[src/rtl/icache_fill_ctrl_pkg.sv]
// Shared types and constants for the I-cache miss/fill controller.
// Contents: bus command encoding, MSHR entry layout, cache geometry
// (index/tag/line-offset widths) and the line-to-byte-address helper.
package icache_fill_ctrl_pkg;

  localparam int ADDR_W       = 32;
  localparam int ICACHE_IDX_W = 7;
  localparam int LINE_OFF_W   = 3;
  localparam int ICACHE_TAG_W = ADDR_W - ICACHE_IDX_W - LINE_OFF_W;
  localparam int LINE_ADDR_W  = ICACHE_TAG_W + ICACHE_IDX_W;
  localparam int LINE_W       = 64;
  localparam int NUM_MSHR     = 4;
  localparam int MSHR_IDX_W   = 2;
  localparam int PF_DEPTH     = 2;
  localparam int MEM_TAG_W    = 4;

  typedef enum logic [1:0] {
    BUS_NONE  = 2'h0,
    BUS_LOAD  = 2'h1,
    BUS_STORE = 2'h2
  } bus_cmd_e;

  typedef struct packed {
    logic                   vld;
    logic                   sent;
    logic                   is_pf;
    logic [LINE_ADDR_W-1:0] line;
    logic [MEM_TAG_W-1:0]   mem_tag;
  } mshr_entry_t;

  function automatic logic [ADDR_W-1:0] line_to_addr(input logic [LINE_ADDR_W-1:0] line);
    return {line, {LINE_OFF_W{1'b0}}};
  endfunction

endpackage

[src/rtl/icache_fill_ctrl_mshr.sv]
// MSHR table for the I-cache fill controller.
// Holds NUM_MSHR outstanding line requests and provides:
//   dmd_line_i/dmd_match_o  line CAM for the demand lookup
//   pf_line_i/pf_match_o    line CAM for the prefetch probe
//   free_avail_o, alloc_*   one allocation per cycle via a circular pointer
//   iss_vld_o/iss_line_o    oldest valid-but-unsent entry; iss_resp_i != 0
//                           marks it sent and records the memory tag
//   ret_tag_i/ret_hit_o     memory tag match against sent entries; a hit
//                           frees the entry at the same edge
module icache_mshr
  import icache_fill_ctrl_pkg::*;
(
  input  logic                   clk,
  input  logic                   rst,
  input  logic [LINE_ADDR_W-1:0] dmd_line_i,
  output logic                   dmd_match_o,
  input  logic [LINE_ADDR_W-1:0] pf_line_i,
  output logic                   pf_match_o,
  output logic                   free_avail_o,
  input  logic                   alloc_en_i,
  input  logic [LINE_ADDR_W-1:0] alloc_line_i,
  input  logic                   alloc_is_pf_i,
  output logic                   iss_vld_o,
  output logic [LINE_ADDR_W-1:0] iss_line_o,
  input  logic [MEM_TAG_W-1:0]   iss_resp_i,
  input  logic [MEM_TAG_W-1:0]   ret_tag_i,
  output logic                   ret_hit_o,
  output logic [LINE_ADDR_W-1:0] ret_line_o
);

  mshr_entry_t             ent_q [NUM_MSHR];
  mshr_entry_t             ent_d [NUM_MSHR];
  // older_q[i][j] = entry i was allocated before entry j
  logic [NUM_MSHR-1:0]     older_q [NUM_MSHR];
  logic [NUM_MSHR-1:0]     older_d [NUM_MSHR];
  logic [MSHR_IDX_W-1:0]   alloc_ptr_q, alloc_ptr_d;

  logic [MSHR_IDX_W-1:0]   alloc_slot;
  logic [MSHR_IDX_W-1:0]   iss_sel;
  logic [MSHR_IDX_W-1:0]   ret_sel;
  logic [NUM_MSHR-1:0]     cand;
  logic                    blk;
  logic [MSHR_IDX_W-1:0]   slot;

  always_comb begin
    dmd_match_o  = 1'b0;
    pf_match_o   = 1'b0;
    free_avail_o = 1'b0;
    alloc_slot   = '0;
    iss_vld_o    = 1'b0;
    iss_sel      = '0;
    ret_hit_o    = 1'b0;
    ret_sel      = '0;
    cand         = '0;
    blk          = 1'b0;
    slot         = '0;

    for (int i = 0; i < NUM_MSHR; i++) begin
      if (ent_q[i].vld && ent_q[i].line == dmd_line_i) dmd_match_o = 1'b1;
      if (ent_q[i].vld && ent_q[i].line == pf_line_i)  pf_match_o  = 1'b1;
      cand[i] = ent_q[i].vld & ~ent_q[i].sent;
    end

    // First free slot at or after the alloc pointer; scanned backwards so
    // the nearest one wins.
    for (int k = NUM_MSHR - 1; k >= 0; k--) begin
      slot = alloc_ptr_q + MSHR_IDX_W'(k);
      if (!ent_q[slot].vld) begin
        free_avail_o = 1'b1;
        alloc_slot   = slot;
      end
    end

    // Oldest unsent: the candidate no other candidate is older than.
    for (int i = 0; i < NUM_MSHR; i++) begin
      if (cand[i]) begin
        blk = 1'b0;
        for (int j = 0; j < NUM_MSHR; j++) begin
          if (cand[j] && older_q[j][i]) blk = 1'b1;
        end
        if (!blk) begin
          iss_vld_o = 1'b1;
          iss_sel   = MSHR_IDX_W'(i);
        end
      end
    end

    // Tag 0 means "no data"; stale tags of freed entries never match.
    for (int i = NUM_MSHR - 1; i >= 0; i--) begin
      if (ret_tag_i != '0 && ent_q[i].vld && ent_q[i].sent &&
          ent_q[i].mem_tag == ret_tag_i) begin
        ret_hit_o = 1'b1;
        ret_sel   = MSHR_IDX_W'(i);
      end
    end
  end

  assign iss_line_o = ent_q[iss_sel].line;
  assign ret_line_o = ent_q[ret_sel].line;

  always_comb begin
    ent_d       = ent_q;
    older_d     = older_q;
    alloc_ptr_d = alloc_ptr_q;

    if (iss_vld_o && iss_resp_i != '0) begin
      ent_d[iss_sel].sent    = 1'b1;
      ent_d[iss_sel].mem_tag = iss_resp_i;
    end

    if (ret_hit_o) ent_d[ret_sel].vld = 1'b0;

    // Free vector is the pre-edge one, so a slot freed this cycle is only
    // reusable next cycle.
    if (alloc_en_i && free_avail_o) begin
      ent_d[alloc_slot].vld     = 1'b1;
      ent_d[alloc_slot].sent    = 1'b0;
      ent_d[alloc_slot].is_pf   = alloc_is_pf_i;
      ent_d[alloc_slot].line    = alloc_line_i;
      ent_d[alloc_slot].mem_tag = '0;
      alloc_ptr_d               = alloc_slot + 1'b1;
      for (int j = 0; j < NUM_MSHR; j++) begin
        older_d[j][alloc_slot] = ent_q[j].vld;
      end
      older_d[alloc_slot] = '0;
    end
  end

  always_ff @(posedge clk) begin
    if (rst) begin
      for (int i = 0; i < NUM_MSHR; i++) ent_q[i].vld <= 1'b0;
      alloc_ptr_q <= '0;
    end else begin
      ent_q       <= ent_d;
      older_q     <= older_d;
      alloc_ptr_q <= alloc_ptr_d;
    end
  end

endmodule

[src/rtl/icache_fill_ctrl.sv]
// I-cache miss/fill controller.
// Detects demand misses, tracks them in the MSHR table, issues line loads
// on the tagged memory bus, writes returned lines into the cache and runs a
// sequential next-line prefetcher that probes the cache ahead of the last
// demand miss.
// Ports:
//   clk, rst                      clock, synchronous active-high reset
//   if_req_i, if_pc_i             fetch request and byte address
//   rd_idx_o, rd_tag_o, rd_hit_i  demand lookup into the cache array
//   pf_idx_o, pf_tag_o, pf_hit_i  prefetch probe into the cache array
//   wr_en_o, wr_idx_o, wr_tag_o,
//   wr_data_o                     registered line fill
//   proc2mem_command_o/addr_o     load request (combinational)
//   mem2proc_response_i           accept tag for the request (0 = stall)
//   mem2proc_data_i/tag_i         returned line and its transaction tag
module icache_fill_ctrl
  import icache_fill_ctrl_pkg::*;
(
  input  logic                    clk,
  input  logic                    rst,
  input  logic                    if_req_i,
  input  logic [ADDR_W-1:0]       if_pc_i,
  output logic [ICACHE_IDX_W-1:0] rd_idx_o,
  output logic [ICACHE_TAG_W-1:0] rd_tag_o,
  input  logic                    rd_hit_i,
  output logic [ICACHE_IDX_W-1:0] pf_idx_o,
  output logic [ICACHE_TAG_W-1:0] pf_tag_o,
  input  logic                    pf_hit_i,
  output logic                    wr_en_o,
  output logic [ICACHE_IDX_W-1:0] wr_idx_o,
  output logic [ICACHE_TAG_W-1:0] wr_tag_o,
  output logic [LINE_W-1:0]       wr_data_o,
  output logic [1:0]              proc2mem_command_o,
  output logic [ADDR_W-1:0]       proc2mem_addr_o,
  input  logic [MEM_TAG_W-1:0]    mem2proc_response_i,
  input  logic [LINE_W-1:0]       mem2proc_data_i,
  input  logic [MEM_TAG_W-1:0]    mem2proc_tag_i
);

  logic [LINE_ADDR_W-1:0] dmd_line;
  logic                   dmd_match, pf_match, free_avail;
  logic                   dmd_alloc, pf_alloc, pf_probe_miss, pf_adv;
  logic                   alloc_en, alloc_is_pf;
  logic [LINE_ADDR_W-1:0] alloc_line;
  logic                   iss_vld, ret_hit;
  logic [LINE_ADDR_W-1:0] iss_line, ret_line;

  logic                   pf_active_q, pf_active_d;
  logic [LINE_ADDR_W-1:0] pf_line_q, pf_line_d;
  logic [LINE_ADDR_W-1:0] pf_limit_q, pf_limit_d;
  logic                   wr_en_q, wr_en_d;
  logic [LINE_ADDR_W-1:0] wr_line_q, wr_line_d;
  logic [LINE_W-1:0]      wr_data_q, wr_data_d;

  assign dmd_line = if_pc_i[ADDR_W-1:LINE_OFF_W];
  assign rd_idx_o = if_pc_i[ICACHE_IDX_W+LINE_OFF_W-1:LINE_OFF_W];
  assign rd_tag_o = if_pc_i[ADDR_W-1:ICACHE_IDX_W+LINE_OFF_W];

  assign pf_idx_o = pf_active_q ? pf_line_q[ICACHE_IDX_W-1:0] : '0;
  assign pf_tag_o = pf_active_q ? pf_line_q[LINE_ADDR_W-1:ICACHE_IDX_W] : '0;

  icache_mshr u_mshr (
    .clk          (clk),
    .rst          (rst),
    .dmd_line_i   (dmd_line),
    .dmd_match_o  (dmd_match),
    .pf_line_i    (pf_line_q),
    .pf_match_o   (pf_match),
    .free_avail_o (free_avail),
    .alloc_en_i   (alloc_en),
    .alloc_line_i (alloc_line),
    .alloc_is_pf_i(alloc_is_pf),
    .iss_vld_o    (iss_vld),
    .iss_line_o   (iss_line),
    .iss_resp_i   (mem2proc_response_i),
    .ret_tag_i    (mem2proc_tag_i),
    .ret_hit_o    (ret_hit),
    .ret_line_o   (ret_line)
  );

  always_comb begin
    // Demand wins the single allocation slot; prefetch only takes it when
    // the probe misses both the cache and the MSHR table.
    dmd_alloc     = if_req_i & ~rd_hit_i & ~dmd_match & free_avail;
    pf_probe_miss = pf_active_q & ~pf_hit_i & ~pf_match;
    pf_alloc      = pf_probe_miss & ~dmd_alloc & free_avail;
    pf_adv        = pf_active_q & ~dmd_alloc & (~pf_probe_miss | pf_alloc);
    alloc_en      = dmd_alloc | pf_alloc;
    alloc_line    = dmd_alloc ? dmd_line : pf_line_q;
    alloc_is_pf   = ~dmd_alloc;

    pf_active_d = pf_active_q;
    pf_line_d   = pf_line_q;
    pf_limit_d  = pf_limit_q;
    if (dmd_alloc) begin
      pf_active_d = 1'b1;
      pf_line_d   = dmd_line + 1'b1;
      pf_limit_d  = dmd_line + LINE_ADDR_W'(PF_DEPTH);
    end else if (pf_adv) begin
      // Equality test on the limit keeps the window correct across wrap.
      if (pf_line_q == pf_limit_q) pf_active_d = 1'b0;
      pf_line_d = pf_line_q + 1'b1;
    end

    wr_en_d   = ret_hit;
    wr_line_d = ret_hit ? ret_line : wr_line_q;
    wr_data_d = ret_hit ? mem2proc_data_i : wr_data_q;
  end

  always_ff @(posedge clk) begin
    if (rst) begin
      pf_active_q <= 1'b0;
      wr_en_q     <= 1'b0;
    end else begin
      pf_active_q <= pf_active_d;
      wr_en_q     <= wr_en_d;
    end
  end

  always_ff @(posedge clk) begin
    pf_line_q  <= pf_line_d;
    pf_limit_q <= pf_limit_d;
    wr_line_q  <= wr_line_d;
    wr_data_q  <= wr_data_d;
  end

  assign wr_en_o   = wr_en_q;
  assign wr_idx_o  = wr_line_q[ICACHE_IDX_W-1:0];
  assign wr_tag_o  = wr_line_q[LINE_ADDR_W-1:ICACHE_IDX_W];
  assign wr_data_o = wr_data_q;

  assign proc2mem_command_o = iss_vld ? BUS_LOAD : BUS_NONE;
  assign proc2mem_addr_o    = iss_vld ? line_to_addr(iss_line) : '0;

endmodule

[config.mk]
export PLATFORM = asap7
export DESIGN_NAME = icache_fill_ctrl
export DESIGN_NICKNAME = d
export VERILOG_FILES = /design/src/rtl/icache_fill_ctrl_pkg.sv /design/src/rtl/icache_fill_ctrl_mshr.sv /design/src/rtl/icache_fill_ctrl.sv
export SDC_FILE = /design/constraint.sdc
export NUM_CORES = 1
export LEC_CHECK = 0
export BUFFER_PORTS_ARGS = -buffer_cell BUFx2_ASAP7_75t_R
export CAP_MARGIN = 20
export CORE_MARGIN = 2.5
export CORE_UTILIZATION = 35
export CORNER = TC
export CTS_CLUSTER_SIZE = 20
export DETAILED_ROUTE_END_ITERATION = 7
export MAX_ROUTING_LAYER = M5
export PLACE_DENSITY = 0.64
export SETUP_SLACK_MARGIN = 10.0
export SLEW_MARGIN = 10
export SYNTH_ARGS = -nofsm -noshare
export SYNTH_HDL_FRONTEND = slang
export SYNTH_SLANG_ARGS = --single-unit
[constraint.sdc]
# times in ps, capacitances in fF
create_clock -name clk -period 590 [get_ports clk]
set_input_delay 29.5 -clock clk [delete_from_list [all_inputs] [get_ports clk]]
set_output_delay 29.5 -clock clk [all_outputs]
set_load 5 [all_outputs]
* Yosys cells after proc, flatten, opt, wreduce, memory -nomap -nowiden *
Cells that the tools add are included.

word-level totals
  register bits after elaboration = 315
  logic and storage cells = 267
  output and inout bits = 186
  input port bits = 109

cells by class
  add/sub/neg operators = 7
  bitwise operators = 35
  muxes and demuxes = 121
  eq/ne operators = 13
  $lt $le $gt $ge = 12
  reductions and logical operators = 48

operators by type and width
  operator                 count
  $bwmux W144              8
  $demux W36 S2            8
  $bmux W36 S2             6
  $mux W144                3
  $mux W36                 10
  $eq A29 B29 Y1           9
  $mux W33                 5
  $mux W29                 3
  $mux W35                 2
  $add A29 B1 Y29 const B  2
  $mux W1                  50
  $logic_and A1 B1 Y1      42
  $mux W34                 1
  $mux W32                 1
  $add A29 B2 Y29 const B  1
  $mux W2                  13
  $mux W22                 1
  $ge A3 B3 Y1 const B     7
  $not A2 Y3               7
  $and A16 B16 Y16         1
  $bwmux W4                4
  $eq A4 B4 Y1             4
  $not A16 Y16             1
  $and A1 B1 Y1            13
  other kinds (14)         34

* Depth between registers and ports, before layout *
Gate-level depths: netlist of run 1.

  depth in word-level cells = 30
  depth in mapped cells = 16
  gate-level depth less buffers = 11

* Hierarchy *
A second synthesis of run 1 with hierarchy kept.

second synthesis, totals
  cell total of the unflattened synthesis = 2,354
  area total of the unflattened synthesis = 285.506 um^2

modules (own cells, without submodules)
  module            instances  area each (um^2)  cells an instance  seq. area each (um^2)
  icache_mshr       1          164.200           1,336              46.073
  icache_fill_ctrl  1          121.306           1,018              44.615

* Worst setup path after synthesis of run 1 *
No wires, ideal clock.

  path kind = flip-flop to flip-flop
  from = reg u_mshr.ent_q[10] (netlist bit)
  to = reg pf_line_q[5]
  setup slack = 102.9 ps
  data required time = 569.9 ps
  path buffers = 2
  library setup time = 20.1 ps
  cell stages (with the launch flop) = 14
  arrival time = 467.0 ps
  cells stage by stage = DFFHQNx1 > XNOR2x1 > OR4x1 > OR5x1 > OR5x1 > OA211x2 > BUFx6f > AND2x4 > OR3x1 > AO221x1 > BUFx3 > OR3x1 > XOR2x2 > AO21x1

on the way
  cells in the longest elaborated chain, start to end = 12

RTL lines
  element                       RTL line                                        text
  start: declaration            icache_fill_ctrl_mshr.sv:31                     mshr_entry_t ent_q [NUM_MSHR];
  start signal: assignment      icache_fill_ctrl_mshr.sv:134                    ent_q <= ent_d;
  $eq A29 B29 Y1                icache_fill_ctrl_mshr.sv:59                     if (ent_q[i].vld && ent_q[i].line == dmd_line_i) dmd_match_o = 1'b1;
  $logic_and A1 B1 Y1           icache_fill_ctrl_mshr.sv:59
  $mux W1                       icache_fill_ctrl_mshr.sv:59
  $not A1 Y1                    icache_fill_ctrl.sv:84                          dmd_alloc = if_req_i & ~rd_hit_i & ~dmd_match & free_avail;
  $and A1 B1 Y1 (2 in series)   icache_fill_ctrl.sv:84
  $not A1 Y1                    icache_fill_ctrl.sv:86, icache_fill_ctrl.sv:87
  $and A1 B1 Y1 (2 in series)   icache_fill_ctrl.sv:86                          pf_alloc = pf_probe_miss & ~dmd_alloc & free_avail;
  $or A1 B1 Y1                  icache_fill_ctrl.sv:87                          pf_adv = pf_active_q & ~dmd_alloc & (~pf_probe_miss | pf_alloc);
  $and A1 B1 Y1                 icache_fill_ctrl.sv:87
  $reduce_bool A2 Y1 (no line)  n/a
  end signal: assignment        icache_fill_ctrl.sv:121                         pf_line_q <= pf_line_d;
  end: declaration              icache_fill_ctrl.sv:49                          logic [LINE_ADDR_W-1:0] pf_line_q, pf_line_d;

Several ways; a longest one is shown, not always the timed one.
A chain may end at the register's enable or synchronous reset.

* Worst setup path after layout of run 1 *
  from = reg u_mshr.ent_q[71] (netlist bit)
  to = out proc2mem_addr_o[20]

on the way
  cells in the longest elaborated chain, start to end = 16

RTL lines
  element                                       RTL line                     text
  $and A1 B1 Y1 *                               icache_fill_ctrl_mshr.sv:61  cand[i] = ent_q[i].vld & ~ent_q[i].sent;
  $logic_and A1 B1 Y1                           icache_fill_ctrl_mshr.sv:79  if (cand[j] && older_q[j][i]) blk = 1'b1;
  $mux W1 (2 in series)                         icache_fill_ctrl_mshr.sv:79
  $mux W1                                       icache_fill_ctrl_mshr.sv:76  if (cand[i]) begin
  $mux W1                                       icache_fill_ctrl_mshr.sv:81  if (!blk) begin
  $mux W2                                       icache_fill_ctrl_mshr.sv:76
  $mux W2                                       icache_fill_ctrl_mshr.sv:81
  $mux W2                                       icache_fill_ctrl_mshr.sv:76
  $mux W2                                       icache_fill_ctrl_mshr.sv:81
  $mux W2                                       icache_fill_ctrl_mshr.sv:76
  $not A2 Y3 (implied by the code)              icache_fill_ctrl_mshr.sv:98  assign iss_line_o = ent_q[iss_sel].line;
  $bmux W36 S2                                  icache_fill_ctrl_mshr.sv:98
  $mux W33 (implied by the code) (2 in series)  icache_fill_ctrl_mshr.sv:98
  $mux W32 *                                    icache_fill_ctrl.sv:133      assign proc2mem_addr_o = iss_vld ? line_to_addr(iss_line) : '0;
  end: declaration                              icache_fill_ctrl.sv:34       output logic [ADDR_W-1:0] proc2mem_addr_o,

Mark *: on every way between the ends. The rest lies on a longest branch, timed or not. The select of a mux whose other input is x is not followed.

==> flow_summary.json, run 1 <==
{
  "viasPerCell": 8.340,
  "setup_viol": 0,
  "drt_wl_total_um": 11130,
  "place_hpwl_um": 8282,
  "reg2reg_depth": 12,
  "cts_inserted_buffers": 20,
  "rsz0062_at_grt": "false",
  "clock-root-buffer": "BUFx8",
  "fin_crit_sh": 0.9700,
  "required_ps": 561,
  "fin_ws_ps": 17.68,
  "synth_xor_area_frac": 0.1044,
  "grt-ovfl-total": 0,
  "startpoint": "u_mshr.ent_q[71]$_SDFF_PP0_",
  "fmax_mhz": 1747,
  "clk_latency_ps": 97,
  "avgSynthCellArea_um2": 0.1217,
  "finalNonFillerCells": 3108,
  "wl_per_cell_um": 3.582,
  "synth_comb_area_leader": "compound AO/OA/AOI/OAI gates",
  "die_h_um": 33.76,
  "hold_class": "input port to flop",
  "diodes": 0,
  "drive_above_1_share": 0.4496,
  "area_growth_syn_to_layout_pct": 16.72,
  "dp.cells": 2793,
  "dr.pass1.iters": 4,
  "r2r-end": "pf_line_q[26]$_DFFE_PP_",
  "cp_max_fo": 32,
  "io_buffers": 287,
  "syn_area_um2": 289.5,
  "synth_compound_area_frac": 0.2669,
  "crit_path_start_kind": "flop",
  "routabilityCongestion": 0.8561,
  "outcome": "finished clean",
  "dp_slack_ps": 48.64,
  "final_util": 0.4157,
  "remaining_drc_errors": 0,
  "synth_adder_area_share": 0,
  "crit_arrival_ps": 543,
  "end_kind": "output port",
  "syn_inst": 2379,
  "fin_skew_ps": 10.07,
  "htree_num_levels": 1,
  "p_per_area_nw_per_um2": 11670,
  "drt_iter0_markers": 676,
  "leakage_nw": 295.4,
  "rows": 105,
  "slew_headroom": 0.2892,
  "die_w_um": 33.76,
  "synthSimpleGateAreaFrac": 0.2058,
  "holdWs_ps": 6.147,
  "ys_types": 45,
  "min_period_ps": 572.3,
  "clock_sinks": 311,
  "ys_warn_count": 1,
  "ant_nets": 0,
  "dieArea_um2": 1140,
  "fill_cells": 3901,
  "start_util": 0.3561,
  "grt_usage": 0.1441,
  "grt_pass1_wl_um": 15320,
  "hold_violations": 0,
  "core_um2": 812.9,
  "cap_violations": 0,
  "grt_max_degree": 84,
  "layout_commonest_cell": "BUFx2",
  "final_cell_mix": "BUFx2, DFFHQNx1, INVx1, AO21x1, NAND2x1",
  "tns_ps": 0,
  "tritoncts": "done",
  "vdd_ir_drop_max_v": 0.003260,
  "grt_pass1_vias": 22270,
  "boundaryPins": 295,
  "reg2reg_from": "u_mshr.ent_q[14]$_DFFE_PP_",
  "clk_path_buf_depth": 3,
  "cp-endpoint": "proc2mem_addr_o[20]",
  "clkSlewWorstSetupHoldPaths_ps": 18,
  "vias": 25920,
  "path_class": "flop to output port",
  "final_max_slew_viol_count": 0,
  "reg2reg_setup_slack_ps": 34,
  "nNetsFinal": 2944,
  "worst_pin_slew_ps": 227.4,
  "ys_seq_area_frac": 0.3132,
  "ys_ff_latch": 311
}
## layer usage
layer | routed length [µm] | up-vias | share of wire | GRT usage
M1 | - | 8890 | - | -
M2 | 3675 | 13960 | 0.33 | 0.2309
M3 | 5243 | 2583 | 0.47 | 0.2274
M4 | 1577 | 493 | 0.14 | 0.04459
M5 | 635 | 0 | 0.057 | 0.03522
M6 | 0 | 0 | 0 | -
M7 | 0 | - | 0 | -
## power breakdown
part	switching [mW]	internal, mW	total (mW)
Combinational	1.04	1.00	2.04
Sequential	0.295	1.10	1.39
Clock	0.238	0.269	0.508
## how the worst min path moves through the flow
| stage | from | to | depth (start not counted) |
|---|---|---|---|
| CTS | mem2proc_data_i[9] | wr_data_o[9]$_DFFE_PP_ | 5 |
| floorplan | mem2proc_data_i[0] | wr_data_o[0]$_DFFE_PP_ | 1 |
| finish | if_pc_i[31] | pf_limit_q[28]$_DFFE_PP_ | 4 |
| global placement | u_mshr.older_q[14]$_DFFE_PP_ | u_mshr.older_q[14]$_DFFE_PP_ | 1 |
| detailed placement | u_mshr.older_q[14]$_DFFE_PP_ | u_mshr.older_q[14]$_DFFE_PP_ | 1 |
| global route | if_pc_i[31] | pf_limit_q[28]$_DFFE_PP_ | 4 |
## sequential cells by signal (all words and copies together) (netlist names)
name	cells
pf_limit_q	29
wr_en_o	1
pf_active_q	1
pf_line_q	29
u_mshr.older_q	16
wr_data_o	64
u_mshr.ent_q	140
u_mshr.alloc_ptr_q	2
wr_line_q	29
## cells by family after synthesis
kind of cell | count (synthesis)
flip-flops | 311
buffers and inverters | 528
other | 1
XOR/XNOR | 187
AO/OA/AOI/OAI | 697
AND/OR/NAND/NOR | 655
## cells in the mapped netlist, drive strengths merged
master  instances  area share
OA22            4      0.0020
OR4            65       0.023
OA211          93       0.037
XOR2           92       0.051
XNOR2          95       0.053
NOR2           68       0.021
OR2            10      0.0030
BUF           241       0.066
AO222           4      0.0024
DFFHQN        311        0.31
AO21          207       0.063
AOI21          56       0.023
OR5            19      0.0077
OA21          159       0.056
AO32            3      0.0012
OR3            82       0.025
AND3           92       0.028
AND5            6      0.0030
AO221          28       0.014
AND2          117       0.036
INV           287       0.043
AO22           65       0.029
OAI21          21      0.0085
NAND2         186       0.056
OA222           1     0.00060
OAI22          47       0.024
AO31            3      0.0024
AND4            9      0.0032
NAND3           1     0.00055
OA31            1     0.00076
AOI211          5      0.0030
TIELO           1     0.00015
## stage by stage
step	power, mW	area [µm²]
6_report	3.942	337.9
5_1_grt	4.015	337.9
4_1_cts	3.887	337.8
3_5_place_dp	3.301	309.1
3_3_place_gp	3.287	309.1
2_1_floorplan	2.834	289.6
## what timing repair did
action | CTS | global route
gates resized for setup | 2 | 7
pin swaps | 0 | 0
setup buffers | 0 | 0
hold endpoints to repair | 91 | 0
endpoints found under the setup margin | 11 | 27
hold buffers | 283 | 0
## cell type report
type                    count  area [µm²]  area share
clock inverters             3      0.5249    0.001553
multi-input cells        1539       167.1      0.4945
flip-flops and latches    311       90.72      0.2684
inverters                 287       12.57     0.03719
well taps                 263       7.669     0.02269
repair buffers            672       51.64      0.1528
tie cells                   4      0.1750   0.0005177
clock buffers              29       7.538     0.02231
## critical path, stage by stage, from the launching register on
cell and delay, ps:
DFFHQNx1 64, BUFx4f 36, INVx1 23, AND3x1 21
OA211x2 43, AO21x1 27, BUFx4f 38, AO21x1 37
AO21x1 22, OA211x2 37, OR3x1 42, INVx1 14
BUFx2 29
Note: power is estimated with default switching activity, not from simulation.
==> inputs of run 2 (changes only) <==
SLEW_MARGIN = default   (was 10)
SYNTH_HIERARCHICAL = 1   (was default)
SYNTH_MINIMUM_KEEP_SIZE = 0   (was default)
==> run 2 against run 1 <==
Net effect: fmax down 0.88%; synthesized cell count fell by 1.1%; register-to-register slack lost 21 ps; non-clock buffer count grew 43; clock skew up 1.2 ps; largest cell class unchanged; final cell count increased by 2.3%; routed wire length shrank 3.6%; global-route usage down 0.20 points; critical path depth rose by 4; combinational power shrank 8%; largest power group unchanged; sequential share of layout area down 0.41 points.
==> flow_summary.json, run 2 <==
{
  "fin_ws_ps": 12.61,
  "final_cell_mix": "BUFx2, INVx1, AO21x1, DFFHQNx1, AND2x2",
  "power.switching_mw": 1.457,
  "ys_top_cells_by_area": "DFFHQNx1, AO21x1, XNOR2x2",
  "leakage_nw": 310.6,
  "p_per_area_nw_per_um2": 10780,
  "clkPwrFrac": 0.129,
  "clk_path_buf_depth": 3,
  "routabilityCongestion": 0.8352,
  "hold_violations": 0,
  "final_area_um2": 343.1,
  "min_period_ps": 577.4,
  "ant_nets": 0,
  "crit_path_start_kind": "flop",
  "start_util": 0.3532,
  "async_reset_ff_frac": 0,
  "synth_common_cells": "INVx1, AO21x1, DFFHQNx1, AND2x2, BUFx2",
  "placedInstanceArea_um2": 316.9,
  "place_hpwl_um": 8146,
  "slew_headroom": 0.01539,
  "cp_max_fo": 7,
  "dr.pass1.iters": 4,
  "cp_slowest_cell": "DFFHQNx1",
  "cp_slowest_stage_delay_ps": 58,
  "syn_inst": 2354,
  "outcome": "finished clean",
  "drive_above_1_share": 0.4553,
  "clock-root-buffer": "BUFx8",
  "path_cells": "XNOR2x2 -> OR4x1 -> OR5x1 -> OR4x1 -> OA33x2 -> OA211x2 -> INVx1 -> INVx1 -> AND4x2 -> INVx3 -> AO21x1 -> AND4x2 -> AND4x1 -> BUFx6f -> OR3x1 -> AND4x1",
  "fin_crit_sh": 0.9786,
  "viasPerCell": 8.047,
  "end_kind": "flop",
  "ys_seq_area_frac": 0.3176,
  "setup_viol": 0,
  "total_power_mw": 3.698,
  "fill_cells": 3845,
  "fin_skew_ps": 11.31,
  "grt_usage": 0.1420,
  "yosysMostFrequentCell": "INVx1",
  "die_w_um": 33.56,
  "remaining_drc_errors": 0,
  "p_seq_frac": 0.363,
  "nNetsFinal": 3021,
  "avgSynthCellArea_um2": 0.1213,
  "grt_max_degree": 117,
  "regArea_um2": 90.69,
  "clock_sinks": 311,
  "clkSlewWorstSetupHoldPaths_ps": 19,
  "holdWs_ps": 2.651,
  "layout_commonest_cell": "BUFx2",
  "area_growth_syn_to_layout_pct": 20.16,
  "core_um2": 808.3,
  "grt_pass1_wl_um": 14870,
  "syn_area_um2": 285.5,
  "wl_per_cell_um": 3.374,
  "boundaryPins": 295,
  "ys_types": 44,
  "vias": 25590,
  "hold_class": "input port to flop",
  "switching_share": 0.3940,
  "tritoncts": "done",
  "largest_register_ffs": 140,
  "cap_violations": 0,
  "clk_latency_ps": 96,
  "p_int_mw": 2.241,
  "die_h_um": 33.56,
  "wl_m4_um": 1352,
  "final_max_slew_viol_count": 0,
  "cts_inserted_buffers": 20,
  "grt-ovfl-total": 0,
  "regMostFlops": "u_mshr/ent_q",
  "synth_top_cell_area_share": 0.3176,
  "rsz0062_at_grt": "true",
  "worst_pin_slew_ps": 315.1,
  "fmax_mhz": 1732,
  "diodes": 0,
  "vdd_ir_drop_max_v": 0.003669,
  "ys_ff_latch": 311,
  "multi_input_area_um2": 166.4,
  "required_ps": 668,
  "io_buffers": 287,
  "htree_num_levels": 1,
  "comb_power_share": 0.508,
  "dieArea_um2": 1126,
  "drt_iter0_markers": 575,
  "ys_warn_count": 33,
  "dp_slack_ps": 1.900,
  "m3WireLength_um": 5241,
  "rows": 105,
  "path_class": "flop to flop",
  "synth_ff_type": "DFFHQNx1",
  "grt_pass1_vias": 22800,
  "drt_wl_total_um": 10730,
  "crit_arrival_ps": 655,
  "wl_m2_um": 3438,
  "yosys.area.top_type": "DFFHQNx1"
}
## run 2: cell type report
class / instances / share of cell area
Tap cell: 263 / 0.02235
Tie cell: 4 / 0.0005100
Clock buffer: 25 / 0.01951
Sequential cell: 311 / 0.2643
Multi-Input combinational cell: 1531 / 0.4852
Inverter: 328 / 0.04207
Clock inverter: 2 / 0.002295
Timing Repair inverter: 1 / 0.0001700
Timing Repair Buffer: 715 / 0.1636
## run 2: through the flow
stage	std cells	setup TNS, ps	util
floorplan	2357	-128.3	-
global placement	2900	0	0.3920
detailed placement	2900	0	0.3920
CTS	3178	0	0.4240
global route	3180	0	0.4244
finish	3180	0	0.4244
## run 2: worst paths after layout
kind | from | end | slack, ps | cells past startpoint
setup / recovery | u_mshr/ent_q[136]$_DFFE_PP_ | pf_line_q[23]$_DFFE_PP_ | 13 | 16
hold / removal | rst | pf_active_q$_SDFFE_PP0P_ | 3 | 3
setup reg to reg | u_mshr/ent_q[136]$_DFFE_PP_ | pf_line_q[23]$_DFFE_PP_ | 13 | 16
hold reg to reg | u_mshr/older_q[7]$_DFFE_PP_ | u_mshr/older_q[7]$_DFFE_PP_ | 51 | 1
## run 2: cell families (layout without fill, tap and decap cells)
family / count (synthesis) / count (layout) / synth area share
AND/OR/NAND/NOR: 680 / 680 / 0.2203
AO/OA/AOI/OAI: 675 / 675 / 0.2623
buffers and inverters: 511 / 1071 / 0.1004
flip-flops: 311 / 311 / 0.3176
XOR/XNOR: 176 / 176 / 0.09927
other: 1 / 4 / 0.0001532
## run 2: repair_timing
item | CTS | global route
hold buffers | 248 | 0
resized for setup | 2 | 8
setup endpoints to repair | 105 | 153
cloned | 0 | 1
endpoints found under the hold margin | 87 | 0
setup buffers | 3 | 1
## run 2: critical path: cells and delay by family (launching register included)
family	cells	cell delay, ps
simple gates	8	285
compound gates	3	105
buf+inv	4	69
flops	1	58
xor+xnor	1	39
## run 2: power groups by stage
stage	Combinational [mW]	Clock, mW	Sequential, mW
after global routing	1.93	0.498	1.35
after global placement	1.75	0	1.35
after CTS	1.85	0.480	1.33
after detailed placement	1.75	0	1.35
after floorplan	1.29	0	1.32
final	1.88	0.478	1.34
## run 2: layer usage
metal | vias up | global-route usage | share of wire
M1 | 9059 | - | -
M2 | 13770 | 0.2208 | 0.32
M3 | 2310 | 0.2339 | 0.49
M4 | 452 | 0.03520 | 0.13
M5 | 0 | 0.03866 | 0.065
M6 | 0 | - | 0
M7 | - | - | 0
==> inputs of run 3 (changes only) <==
CELL_PAD_IN_SITES_DETAIL_PLACEMENT = 0   (was default)
CELL_PAD_IN_SITES_GLOBAL_PLACEMENT = 1   (was default)
PLACE_DENSITY = 0.75   (was 0.64)
==> run 3 against run 2 <==
Net effect: worst setup slack got worse by 2.7 ps; power is 0.84% higher; clock-buffer cell count increased by 4; sequential cell count did not move; critical endpoint is now u_mshr/ent_q[36]$_DFFE_PN_; largest cell class unchanged.
==> flow_summary.json, run 3 (synthesis results as in run 2) <==
{
  "outcome": "finished clean",
  "die_h_um": 33.56,
  "m3WireLength_um": 4964,
  "tns_ps": 0,
  "crit_path_start_kind": "flop",
  "critPathTopFamily": "simple AND/OR/NAND/NOR gates",
  "ant_nets": 0,
  "crit_buf_inv": 4,
  "startpoint": "u_mshr/ent_q[56]$_DFFE_PP_",
  "clk_path_buf_depth": 3,
  "worst_pin_slew_ps": 164.3,
  "p_seq_frac": 0.359,
  "final_max_slew_viol_count": 0,
  "min_period_ps": 580.1,
  "comb_power_share": 0.502,
  "rsz0062_at_grt": "false",
  "grt_usage": 0.1394,
  "cp_max_fo": 5,
  "htree_num_levels": 1,
  "remaining_drc_errors": 0,
  "clock-root-buffer": "BUFx8",
  "cp_slowest_stage_delay_ps": 61,
  "place_hpwl_um": 8211,
  "drt_wl_total_um": 10570,
  "fin_crit_sh": 0.9832,
  "regMostFlops": "u_mshr/ent_q",
  "grt_pass1_wl_um": 14660,
  "path_class": "flop to flop",
  "highest_layer": "M5",
  "boundaryPins": 295,
  "drive_above_1_share": 0.4522,
  "hold_path.startpoint": "rst",
  "crit_arrival_ps": 655,
  "start_util": 0.3532,
  "area_growth_syn_to_layout_pct": 20.12,
  "grt_max_degree": 36,
  "wl_per_cell_um": 3.348,
  "p_per_area_nw_per_um2": 10870,
  "cap_violations": 0,
  "nNetsFinal": 2996,
  "grt-ovfl-total": 0,
  "io_buffers": 287,
  "power.switching_mw": 1.444,
  "setup_viol": 0,
  "clock_sinks": 311,
  "required_ps": 664,
  "switching_share": 0.3873,
  "cts_inserted_buffers": 20,
  "diodes": 0,
  "tritoncts": "done",
  "wl_m4_um": 1478,
  "viasPerCell": 8.003,
  "clkPwrFrac": 0.139,
  "vias": 25270,
  "rows": 105,
  "hold_violations": 0,
  "path_cells": "XNOR2x2 -> OR4x1 -> OR5x1 -> OR4x1 -> OR5x1 -> OA211x2 -> INVx2 -> INVx2 -> AND4x2 -> INVx3 -> OAI21x1 -> NAND2x1 -> BUFx6f -> AO31x2 -> OA21x2 -> AO21x1 -> AO32x1",
  "grt_pass1_vias": 22390,
  "p_int_mw": 2.284,
  "hold_class": "input port to flop",
  "wl_m2_um": 3489,
  "fin_skew_ps": 11.09,
  "final_cell_mix": "BUFx2, INVx1, AO21x1, DFFHQNx1, AND2x2",
  "dieArea_um2": 1126,
  "slew_headroom": 0.4866,
  "routabilityCongestion": 0.8211,
  "clk_latency_ps": 95,
  "clkSlewWorstSetupHoldPaths_ps": 16,
  "largest_register_ffs": 140,
  "fmax_mhz": 1724,
  "core_um2": 808.3,
  "drt_iter0_markers": 624,
  "end_kind": "flop",
  "layout_commonest_cell": "BUFx2",
  "die_w_um": 33.56,
  "vdd_ir_drop_max_v": 0.003099,
  "dr.pass1.iters": 4,
  "reg2reg_from": "u_mshr/ent_q[56]$_DFFE_PP_",
  "cp_slowest_cell": "DFFHQNx1",
  "total_power_mw": 3.729,
  "leakage_nw": 313.5
}
[run 3: changes by cell type in the layout (fill, tap and decap cells not counted), moves of 2 or more]
cell / previous run / this run
AND3x1: 58 / 56
BUFx3: 159 / 154
BUFx6f: 17 / 31
INVx1: 325 / 321
BUFx2: 536 / 501
BUFx10: 5 / 3
BUFx24: 0 / 2
BUFx4f: 3 / 6
INVx2: 2 / 6
[run 3: repair_timing]
item	in CTS	in global routing
pin swaps	0	11
setup buffers	3	1
resized for setup	1	18
hold buffers	211	0
hold endpoints to repair	88	0
setup endpoints to repair	7	128
cloned	0	3
[run 3: final cells by class]
cell class,count,area [µm²]
Clock inverter,1,0.3208
Clock buffer,29,7.917
Timing Repair Buffer,690,55.19
Tap cell,263,7.669
Inverter,328,14.49
Tie cell,4,0.1750
Timing Repair inverter,1,0.05832
Fill cell,3933,465.4
Sequential cell,311,90.69
Multi-Input combinational cell,1531,166.4
[run 3: final timing paths]
| kind | end | slack, ps | cells past startpoint |
|---|---|---|---|
| worst max-delay path | u_mshr/ent_q[36]$_DFFE_PN_ | 10 | 17 |
| worst min-delay path | pf_active_q$_SDFFE_PP0P_ | 5 | 3 |
| worst max register to register | u_mshr/ent_q[36]$_DFFE_PN_ | 10 | 17 |
| worst min register to register | u_mshr/older_q[13]$_DFFE_PP_ | 52 | 1 |
[run 3: power by group through the flow]
stage	sequential, mW	clock [mW]	combinational, mW
floorplan	1.32	0	1.29
global placement	1.35	0	1.75
detailed placement	1.35	0	1.75
CTS	1.33	0.518	1.85
global route	1.35	0.535	1.93
finish	1.34	0.517	1.87
[run 3: metrics by stage]
step,cells,worst slack (ps),utilization,hold WS [ps],area (µm²)
3_5_place_dp,2910,2.686,0.3937,51.61,318.3
2_1_floorplan,2357,-2.997,-,26.68,287.2
5_1_grt,3158,10.00,0.4243,3.291,343.0
3_3_place_gp,2910,9.234,0.3937,51.46,318.3
4_1_cts,3154,10.02,0.4233,0.7611,342.2
6_report,3158,9.891,0.4243,5.231,343.0
[run 3: per-layer routing]
metal,GRT usage,vias up
M2,0.2265,13500
M7,-,-
M3,0.2219,2334
M1,-,9013
M4,0.03588,429
M5,0.03523,0
M6,-,0
[run 3: worst reg2reg max path: stages (launching register included)]
cell and delay, ps:
DFFHQNx1 61, XNOR2x2 43, OR4x1 43, OR5x1 48, OR4x1 35, OR5x1 42, OA211x2 42, INVx2 11
INVx2 9, AND4x2 24, INVx3 19, OAI21x1 27, NAND2x1 31, BUFx6f 23, AO31x2 26, OA21x2 25
AO21x1 26, AO32x1 29
